File: src/rtl/cae_layer_sched.sv
// Layer scheduler for the 3-PE CAE datapath: walks one conv or FC layer per start,
// producing buffer addresses, datapath enables and a done/err status.
module cae_layer_sched #(
    parameter int OUT_CH        = 8,
    parameter int OUT_ROWS      = 4,
    parameter int FC_COLS       = 16,
    parameter int ADDR_WIDTH    = 8,
    parameter int FC_WCOL_WIDTH = 5,
    parameter int MEM_LAT       = 1,
    parameter int TIMEOUT       = 1024
) (
    input  logic                     clk,
    input  logic                     rst,
    input  logic                     start,
    input  logic                     layer_sel,
    input  logic                     abort,
    input  logic                     conv_comp,
    input  logic                     fc_line_done,
    input  logic                     fc_done,
    output logic                     rd_en,
    output logic [ADDR_WIDTH-1:0]    data_addr,
    output logic [ADDR_WIDTH-1:0]    weight_addr,
    output logic [ADDR_WIDTH-1:0]    bias_addr,
    output logic                     pe_enable,
    output logic                     layer,
    output logic [FC_WCOL_WIDTH-1:0] fc_wcol,
    output logic                     busy,
    output logic                     done,
    output logic                     err
);

    localparam int LAT_W = (MEM_LAT > 1) ? $clog2(MEM_LAT) : 1;
    localparam int WD_W  = (TIMEOUT > 1) ? $clog2(TIMEOUT) : 1;

    localparam logic [ADDR_WIDTH-1:0]    LAST_ROW  = ADDR_WIDTH'(OUT_ROWS - 1);
    localparam logic [ADDR_WIDTH-1:0]    LAST_FILT = ADDR_WIDTH'(OUT_CH - 1);
    localparam logic [ADDR_WIDTH-1:0]    ADDR_ZERO = ADDR_WIDTH'(0);
    localparam logic [ADDR_WIDTH-1:0]    ADDR_ONE  = ADDR_WIDTH'(1);
    localparam logic [FC_WCOL_WIDTH-1:0] LAST_COL  = FC_WCOL_WIDTH'(FC_COLS - 1);
    localparam logic [FC_WCOL_WIDTH-1:0] COL_ZERO  = FC_WCOL_WIDTH'(0);
    localparam logic [FC_WCOL_WIDTH-1:0] COL_ONE   = FC_WCOL_WIDTH'(1);
    localparam logic [LAT_W-1:0]         LAT_END   = LAT_W'(MEM_LAT - 1);
    localparam logic [LAT_W-1:0]         LAT_ZERO  = LAT_W'(0);
    localparam logic [LAT_W-1:0]         LAT_ONE   = LAT_W'(1);
    localparam logic [WD_W-1:0]          WD_END    = WD_W'(TIMEOUT - 1);
    localparam logic [WD_W-1:0]          WD_ZERO   = WD_W'(0);
    localparam logic [WD_W-1:0]          WD_ONE    = WD_W'(1);

    typedef enum logic [2:0] {
        S_IDLE    = 3'd0,
        S_FETCH   = 3'd1,
        S_COMPUTE = 3'd2,
        S_ADVANCE = 3'd3,
        S_DONE    = 3'd4
    } state_e;

    state_e                   state_q;
    logic                     rd_en_q;
    logic                     pe_enable_q;
    logic                     layer_q;
    logic                     busy_q;
    logic                     done_q;
    logic                     err_q;
    logic [ADDR_WIDTH-1:0]    data_addr_q;
    logic [ADDR_WIDTH-1:0]    weight_addr_q;
    logic [ADDR_WIDTH-1:0]    bias_addr_q;
    logic [FC_WCOL_WIDTH-1:0] fc_wcol_q;
    logic [LAT_W-1:0]         lat_q;
    logic [WD_W-1:0]          wd_q;

    logic flag_s;
    logic last_col_s;
    logic row_wrap_s;
    logic last_step_s;
    logic fc_early_s;

    // The address registers double as the loop counters: row in data_addr, filter/column in weight_addr.
    assign flag_s      = layer_q ? fc_line_done : conv_comp;
    assign last_col_s  = (fc_wcol_q == LAST_COL);
    assign row_wrap_s  = (data_addr_q == LAST_ROW);
    assign last_step_s = layer_q ? last_col_s : (row_wrap_s && (weight_addr_q == LAST_FILT));
    assign fc_early_s  = layer_q && fc_done && !last_col_s;

    // Layer sequencing FSM with all outputs registered.
    always_ff @(posedge clk or negedge rst) begin
        if (!rst) begin
            state_q       <= S_IDLE;
            rd_en_q       <= 1'b0;
            pe_enable_q   <= 1'b0;
            layer_q       <= 1'b0;
            busy_q        <= 1'b0;
            done_q        <= 1'b0;
            err_q         <= 1'b0;
            data_addr_q   <= ADDR_ZERO;
            weight_addr_q <= ADDR_ZERO;
            bias_addr_q   <= ADDR_ZERO;
            fc_wcol_q     <= COL_ZERO;
            lat_q         <= LAT_ZERO;
            wd_q          <= WD_ZERO;
        end else begin
            done_q <= 1'b0;
            if ((state_q != S_IDLE) && abort) begin
                state_q     <= S_IDLE;
                rd_en_q     <= 1'b0;
                pe_enable_q <= 1'b0;
                busy_q      <= 1'b0;
            end else begin
                case (state_q)
                    S_IDLE: begin
                        if (start) begin
                            state_q       <= S_FETCH;
                            layer_q       <= layer_sel;
                            err_q         <= 1'b0;
                            data_addr_q   <= ADDR_ZERO;
                            weight_addr_q <= ADDR_ZERO;
                            bias_addr_q   <= ADDR_ZERO;
                            fc_wcol_q     <= COL_ZERO;
                            lat_q         <= LAT_ZERO;
                            rd_en_q       <= 1'b1;
                            busy_q        <= 1'b1;
                        end else begin
                            state_q <= S_IDLE;
                        end
                    end
                    S_FETCH: begin
                        if (fc_early_s) begin
                            state_q <= S_DONE;
                            err_q   <= 1'b1;
                            rd_en_q <= 1'b0;
                            done_q  <= 1'b1;
                        end else if (lat_q == LAT_END) begin
                            state_q     <= S_COMPUTE;
                            rd_en_q     <= 1'b0;
                            pe_enable_q <= 1'b1;
                            wd_q        <= WD_ZERO;
                        end else begin
                            lat_q <= lat_q + LAT_ONE;
                        end
                    end
                    S_COMPUTE: begin
                        if (fc_early_s) begin
                            state_q     <= S_DONE;
                            err_q       <= 1'b1;
                            pe_enable_q <= 1'b0;
                            done_q      <= 1'b1;
                        end else if (flag_s) begin
                            // A flag on the final watchdog cycle still counts as a normal completion.
                            state_q     <= S_ADVANCE;
                            pe_enable_q <= 1'b0;
                            if (layer_q && last_col_s && !fc_done) begin
                                err_q <= 1'b1;
                            end else begin
                                err_q <= err_q;
                            end
                        end else if (wd_q == WD_END) begin
                            state_q     <= S_DONE;
                            err_q       <= 1'b1;
                            pe_enable_q <= 1'b0;
                            done_q      <= 1'b1;
                        end else begin
                            wd_q <= wd_q + WD_ONE;
                        end
                    end
                    S_ADVANCE: begin
                        if (fc_early_s) begin
                            state_q <= S_DONE;
                            err_q   <= 1'b1;
                            done_q  <= 1'b1;
                        end else if (last_step_s) begin
                            state_q <= S_DONE;
                            done_q  <= 1'b1;
                        end else begin
                            state_q <= S_FETCH;
                            rd_en_q <= 1'b1;
                            lat_q   <= LAT_ZERO;
                            if (layer_q) begin
                                fc_wcol_q     <= fc_wcol_q + COL_ONE;
                                weight_addr_q <= weight_addr_q + ADDR_ONE;
                                bias_addr_q   <= bias_addr_q + ADDR_ONE;
                            end else if (row_wrap_s) begin
                                data_addr_q   <= ADDR_ZERO;
                                weight_addr_q <= weight_addr_q + ADDR_ONE;
                                bias_addr_q   <= bias_addr_q + ADDR_ONE;
                            end else begin
                                data_addr_q <= data_addr_q + ADDR_ONE;
                            end
                        end
                    end
                    S_DONE: begin
                        state_q <= S_IDLE;
                        busy_q  <= 1'b0;
                    end
                    default: begin
                        state_q     <= S_IDLE;
                        rd_en_q     <= 1'b0;
                        pe_enable_q <= 1'b0;
                        busy_q      <= 1'b0;
                    end
                endcase
            end
        end
    end

    assign rd_en       = rd_en_q;
    assign pe_enable   = pe_enable_q;
    assign layer       = layer_q;
    assign busy        = busy_q;
    assign done        = done_q;
    assign err         = err_q;
    assign data_addr   = data_addr_q;
    assign weight_addr = weight_addr_q;
    assign bias_addr   = bias_addr_q;
    assign fc_wcol     = fc_wcol_q;

endmodule
File: config.mk
export PLATFORM = asap7
export DESIGN_NAME = cae_layer_sched
export DESIGN_NICKNAME = d
export VERILOG_FILES = /design/src/rtl/cae_layer_sched.sv
export SDC_FILE = /design/constraint.sdc
export NUM_CORES = 1
export LEC_CHECK = 0
export BUFFER_PORTS_ARGS = -buffer_cell BUFx2_ASAP7_75t_R
export CORE_MARGIN = 1
export CORE_UTILIZATION = 63
export CORNER = BC
export CTS_CLUSTER_DIAMETER = 20
export DETAILED_ROUTE_END_ITERATION = 12
export MAX_ROUTING_LAYER = M5
export PLACE_DENSITY = 0.91
export SKIP_CTS_REPAIR_TIMING = 1
export SLEW_MARGIN = 0
export SYNTH_ARGS = -nofsm -noshare
export SYNTH_HDL_FRONTEND = slang
export SYNTH_SLANG_ARGS = --single-unit
File: constraint.sdc
# times in ps, capacitances in fF
create_clock -name clk -period 390 [get_ports clk]
set_clock_uncertainty 10 [all_clocks]
set_input_delay 19.5 -clock clk [delete_from_list [all_inputs] [get_ports clk]]
set_output_delay 19.5 -clock clk [all_outputs]
set_load 2 [all_outputs]
# ---- After elaboration in Yosys (flattened, before gate mapping)
# Cells that the tools add are included.
dict set report word_totals {
  wordCells 156
  input_bits 8
  regBits 49
  output_inout_bits 35
}
dict set report op_classes {
  muxes 75
  eq_ne 32
  n_addsub 6
  n_bitwise 1
  reduce_logical 29
}
# op n
set op_table {}
lappend op_table {{$mux W8} 13}
lappend op_table {{$mux W10} 5}
lappend op_table {{$pmux W8 S2} 3}
lappend op_table {{$mux W1} 33}
lappend op_table {{$reduce_and A6 Y1} 5}
lappend op_table {{$add A8 B1 Y8 const B} 3}
lappend op_table {{$mux W3} 8}
lappend op_table {{$mux W5} 4}
lappend op_table {{$ne A2 B2 Y1 const B} 10}
lappend op_table {{$pmux W10 S2} 1}
lappend op_table {{$ne A3 B3 Y1 const B} 6}
lappend op_table {{$ne A4 B4 Y1 const B} 3}
lappend op_table {{$pmux W1 S3} 4}
lappend op_table {{$pmux W3 S4} 1}
lappend op_table {{$add A10 B1 Y10 const B} 1}
lappend op_table {{$eq A10 B10 Y1 const B} 1}
lappend op_table {{$pmux W5 S2} 1}
lappend op_table {{$reduce_bool A3 Y1} 3}
lappend op_table {{$eq A8 B2 Y1 const B} 1}
lappend op_table {{$eq A8 B3 Y1 const B} 1}
lappend op_table {{$ne A2 B1 Y1 const B} 4}
lappend op_table {{$reduce_and A7 Y1} 1}
lappend op_table {{$eq A3 B2 Y1 const B} 2}
lappend op_table {{$logic_and A1 B1 Y1} 6}
lappend op_table {{other kinds (18)} 23}

# ---- Longest topological paths before layout
dict set report depth {
  word_depth 7
  depth_mapped 9
  depth_no_buf 6
}

# ---- Worst setup path after synthesis
# OpenSTA, ideal clock, no wires.
dict set report synth_path {
  path_type {flip-flop to flip-flop}
  from {register fc_wcol_q[2] (netlist: fc_wcol[2])}
  to {register data_addr_q[1] (netlist: data_addr[1])}
  path_stages_with_launch 9
  slack_ps 138.0
  setup_ps 14.9
  period_less_slack_ps 252.0
  required_time_ps 365.1
  arrival_ps 227.1
  path_buffers 2
  path_cell_list {DFFASRHQNx1 > OR4x2 > OA211x2 > BUFx6f > OA21x2 > BUFx6f > AOI211x1 > AO21x1 > AND3x1}
}
dict set report synth_between {
  elab_chain_len 5
  word_cells_on_any_way 7
  classes_between {3 x eq/ne; 1 x mux; 3 x reduce/logical}
}
# item line
set synth_lines {}
lappend synth_lines {{start: declaration} 67} ;# logic [FC_WCOL_WIDTH-1:0] fc_wcol_q;
lappend synth_lines {{start signal: assignment} 177} ;# fc_wcol_q <= fc_wcol_q + COL_ONE;
lappend synth_lines {{$eq A5 B4 Y1 *} 79} ;# assign last_col_s = (fc_wcol_q == LAST_COL);
lappend synth_lines {{$logic_not A1 Y1} 82} ;# assign fc_early_s = layer_q && fc_done && !last_col_s;
lappend synth_lines {{$logic_and A1 B1 Y1} 82}
lappend synth_lines {{$ne A2 B2 Y1 (no line)} n/a}
lappend synth_lines {{$reduce_and A6 Y1 (no line) *} n/a}
lappend synth_lines {{end signal: assignment} 185} ;# data_addr_q <= data_addr_q + ADDR_ONE;
lappend synth_lines {{end: declaration} 64} ;# logic [ADDR_WIDTH-1:0] data_addr_q;
# Mark *: on every way between the ends. The rest lies on a longest branch, timed or not.
# A chain may end at the register's enable or synchronous reset.

# ---- Worst setup path in the final report
dict set report layout_path {
  from {register layer_q (netlist: layer)}
  to {register bias_addr_q[5] (netlist: bias_addr[5])}
}
dict set report layout_between {
  elab_chain_len 4
  word_cells_on_any_way 11
  classes_between {3 x eq/ne; 5 x mux; 3 x reduce/logical}
}
# item line
set layout_lines {}
lappend layout_lines {{start: declaration} 60} ;# logic layer_q;
lappend layout_lines {{start signal: assignment} 112} ;# layer_q <= layer_sel;
lappend layout_lines {{$mux W8 / $logic_and A1 B1 Y1 (equally long branches)} {176, 82}}
lappend layout_lines {{$mux W8 / $logic_and A1 B1 Y1 (equally long branches)} {169, 82}}
lappend layout_lines {{$mux W8 / $ne A2 B2 Y1 (equally long branches)} n/a}
lappend layout_lines {{$pmux W8 S2 / $reduce_and A6 Y1 (equally long branches)} n/a}
lappend layout_lines {{end signal: assignment} 179} ;# bias_addr_q <= bias_addr_q + ADDR_ONE;
lappend layout_lines {{end signal: assignment} 183} ;# bias_addr_q <= bias_addr_q + ADDR_ONE;
lappend layout_lines {{end: declaration} 66} ;# logic [ADDR_WIDTH-1:0] bias_addr_q;
# Several ways; a longest one is shown, not always the timed one. The select of a mux whose other input is x is not followed.

==> flow_metrics.py <==
metrics = {
    "die": {
        "die_area_um2": 108,
        "core.rowCount": 30,
        "core-area_um2": 67.8,
        "die_h_um": 10.4,
        "start_util": 0.656,
        "fp.dieW_um": 10.4,
        "ios": 43,
    },
    "clock_tree": {
        "cts-buffers-inserted": 5,
        "cts_tree": "built",
        "clk_latency_ps": 43,
        "clk_pin_slew_ps": 32,
        "clk_path_buf_depth": 2,
        "cts.sinks": 48,
        "cts_root_buf": "BUFx2",
        "htree_levels": 2,
    },
    "timing": {
        "worst_slew_pin_slew_ps": 158,
        "max_freq_mhz": 3380,
        "min_period_over_period": 0.759,
        "final-setup-viol-count": 0,
        "whs_ps": 1.09,
        "slew_violations": 0,
        "setup_tns_ps": 0,
        "hold_viol": 0,
        "relSlewSlack": 0.507,
        "rsz0062_at_grt": "false",
        "finalCriticalPeriod_ps": 296,
    },
    "grt": {
        "grt_pass1_wl_um": 1400,
        "grt_pass1_vias": 3095,
        "grt_max_degree": 49,
        "overflow": 0,
        "grt_util_all_layers": 0.126,
    },
    "synthesis": {
        "syn_inst": 338,
        "netlist_area_um2": 44.5,
        "synth_common_cells": "INVx1 (58), DFFASRHQNx1 (48), AO21x1 (39), AND3x1 (23), OR3x1 (17)",
        "yosysMostFrequentCell": "INVx1",
        "yosysTopAreaCell": "DFFASRHQNx1",
        "netlist.area_leader.share": 0.409,
        "synthFlopType": "DFFASRHQNx1",
        "yosys_warnings": 1,
        "ys_async_sr_fraction": 1.00,
        "ys_ff_latch": 48,
        "syn_avg_cell_area_um2": 0.132,
        "seq_area_frac_synth": 0.409,
        "netlist_top_cells_area": "DFFASRHQNx1 (41%), AO21x1 (7.7%), INVx1 (5.7%)",
        "ys_types": 36,
    },
    "route": {
        "firstDrtPassIters": 4,
        "highest_layer": "M5",
        "wl_m4_um": 104,
        "antenna_left": 0,
        "drc": 0,
        "wl_m2_um": 318,
        "vias": 3481,
        "wl_per_cell_um": 1.81,
        "dr_wl_m3_um": 425,
        "viasPerCell": 7.21,
        "wirelength_um": 873,
        "drt_iter0_markers": 119,
    },
    "final_layout": {
        "area_growth_pct": 13.9,
        "drive_gt1_frac": 0.274,
        "antenna_cells": 0,
        "utilization": 0.747,
        "nNetsFinal": 430,
        "fin_cells": 483,
    },
    "flow_run": {
        "maxCapViolCount": 0,
    },
    "place": {
        "gp_congestion": 0.584,
        "dp_hpwl_um": 645,
        "dp.cells": 472,
        "port_buffers": 42,
    },
    "critical_path": {
        "start_kind": "register",
        "critical-path-top-delay-family": "compound AO/OA/AOI/OAI gates",
        "r2r_cells": 6,
        "crit_fanout": 16,
        "rrSetupSlack_ps": 94,
        "critPathKind": "register to register",
        "regToRegStartpoint": "layer",
        "worstSetupStartpoint": "layer",
        "end_kind": "register",
        "cp.required_ps": 408,
        "crit_path_end": "bias_addr[5]",
        "crit_cells": 6,
        "cp_slowest_cell": "DFFASRHQNx1",
        "r2r-end": "bias_addr[5]",
        "cp_data_arrival_time_ps": 314,
        "path_buf_inv": 1,
        "cpMostUsedCell": "OAI21x1",
        "crit_path_max_incr_delay_ps": 60,
        "cp_cell_sequence": "INVx1 > OA211x2 > OAI21x1 > OAI21x1 > OR3x1 > AOI21x1",
    },
    "pwr": {
        "ir_drop_mv": 3.62,
        "powerDensity_mw_per_mm2": 10900,
        "p_leak_nw": 25.7,
        "total_power_mw": 0.551,
    },
    "run_status": {
        "status": "completed",
    },
    "min_path": {
        "hp-class": "input pin to register",
    },
}
metrics by stage:
step | instance area [µm²] | setup WS [ps]
floorplan | 46.5 | 138
CTS | 50.4 | 97.9
global route | 50.7 | 87.9
global placement | 49.7 | 108
finish | 50.7 | 93.9
detailed placement | 49.7 | 103
worst min-delay path, delay by kind of cell:
kind            cells  cell delay (ps)
simple gates        1               17
buf+inv             1               11
compound gates      2               19
cells in the final DEF (no fill, tap or decap), drive strengths merged:
master and instances:
AND4 7, OAI21 14, OR5 8, AO31 1, OA22 1, BUF 52, AOI21 5, AOI211 1
AND5 3, OR3 21, NAND3 4, OAI22 1, DFFASRHQN 48, AO221 2, XNOR2 3, OR4 12
AO32 4, NOR2 9, OA21 13, TIEHI 48, AND2 12, AND3 23, NAND2 7, OA211 11
AO21 40, INV 60, NOR3 2, OR2 11
flip-flops by register name, summed over array words and instances, names as in the netlist:
| signal | cells |
|---|---|
| err | 1 |
| pe_enable | 1 |
| data_addr | 8 |
| layer | 1 |
| done | 1 |
| bias_addr | 8 |
| busy | 1 |
| rd_en | 1 |
| wd_q | 10 |
| state_q | 3 |
| weight_addr | 8 |
| fc_wcol | 5 |
worst min path at each step:
stage                      start           end  cells after the start
floorplan                    rst  bias_addr[0]                      0
global placement       pe_enable     pe_enable                      1
detailed placement     pe_enable     pe_enable                      1
CTS                    layer_sel         layer                      3
global route        fc_line_done    state_q[1]                      4
finish              fc_line_done    state_q[1]                      4
area by class of cell:
class	instances	area, µm²
clock inverters	2	0.160
multi-input cells	215	21.9
repair buffers	46	3.37
inverters	58	2.54
flip-flops and latches	48	18.2
tie cells	48	2.10
well taps	60	1.75
fillers	348	17.1
clock buffers	6	0.598
kinds of logic (layout without fill, tap and decap cells):
kind of cell	Yosys count	after routing	synth area share
compound gates	93	93	0.220
other cells	1	48	0.000983
simple gates	119	119	0.262
buf+inv	74	112	0.0967
xor+xnor	3	3	0.0108
flops	48	48	0.409
power breakdown:
part / internal, mW / switching (mW)
logic: 0.112 / 0.152
registers: 0.152 / 0.0341
clock network: 0.0383 / 0.0626
total: 0.303 / 0.249
metal layers:
metal	global-route usage	up-vias
M1	-	1299
M2	0.230	1887
M3	0.190	264
M4	0.0259	31
M5	0.0269	0
M6	-	0
M7	-	-
No activity file was read; power rests on OpenSTA's default activity.
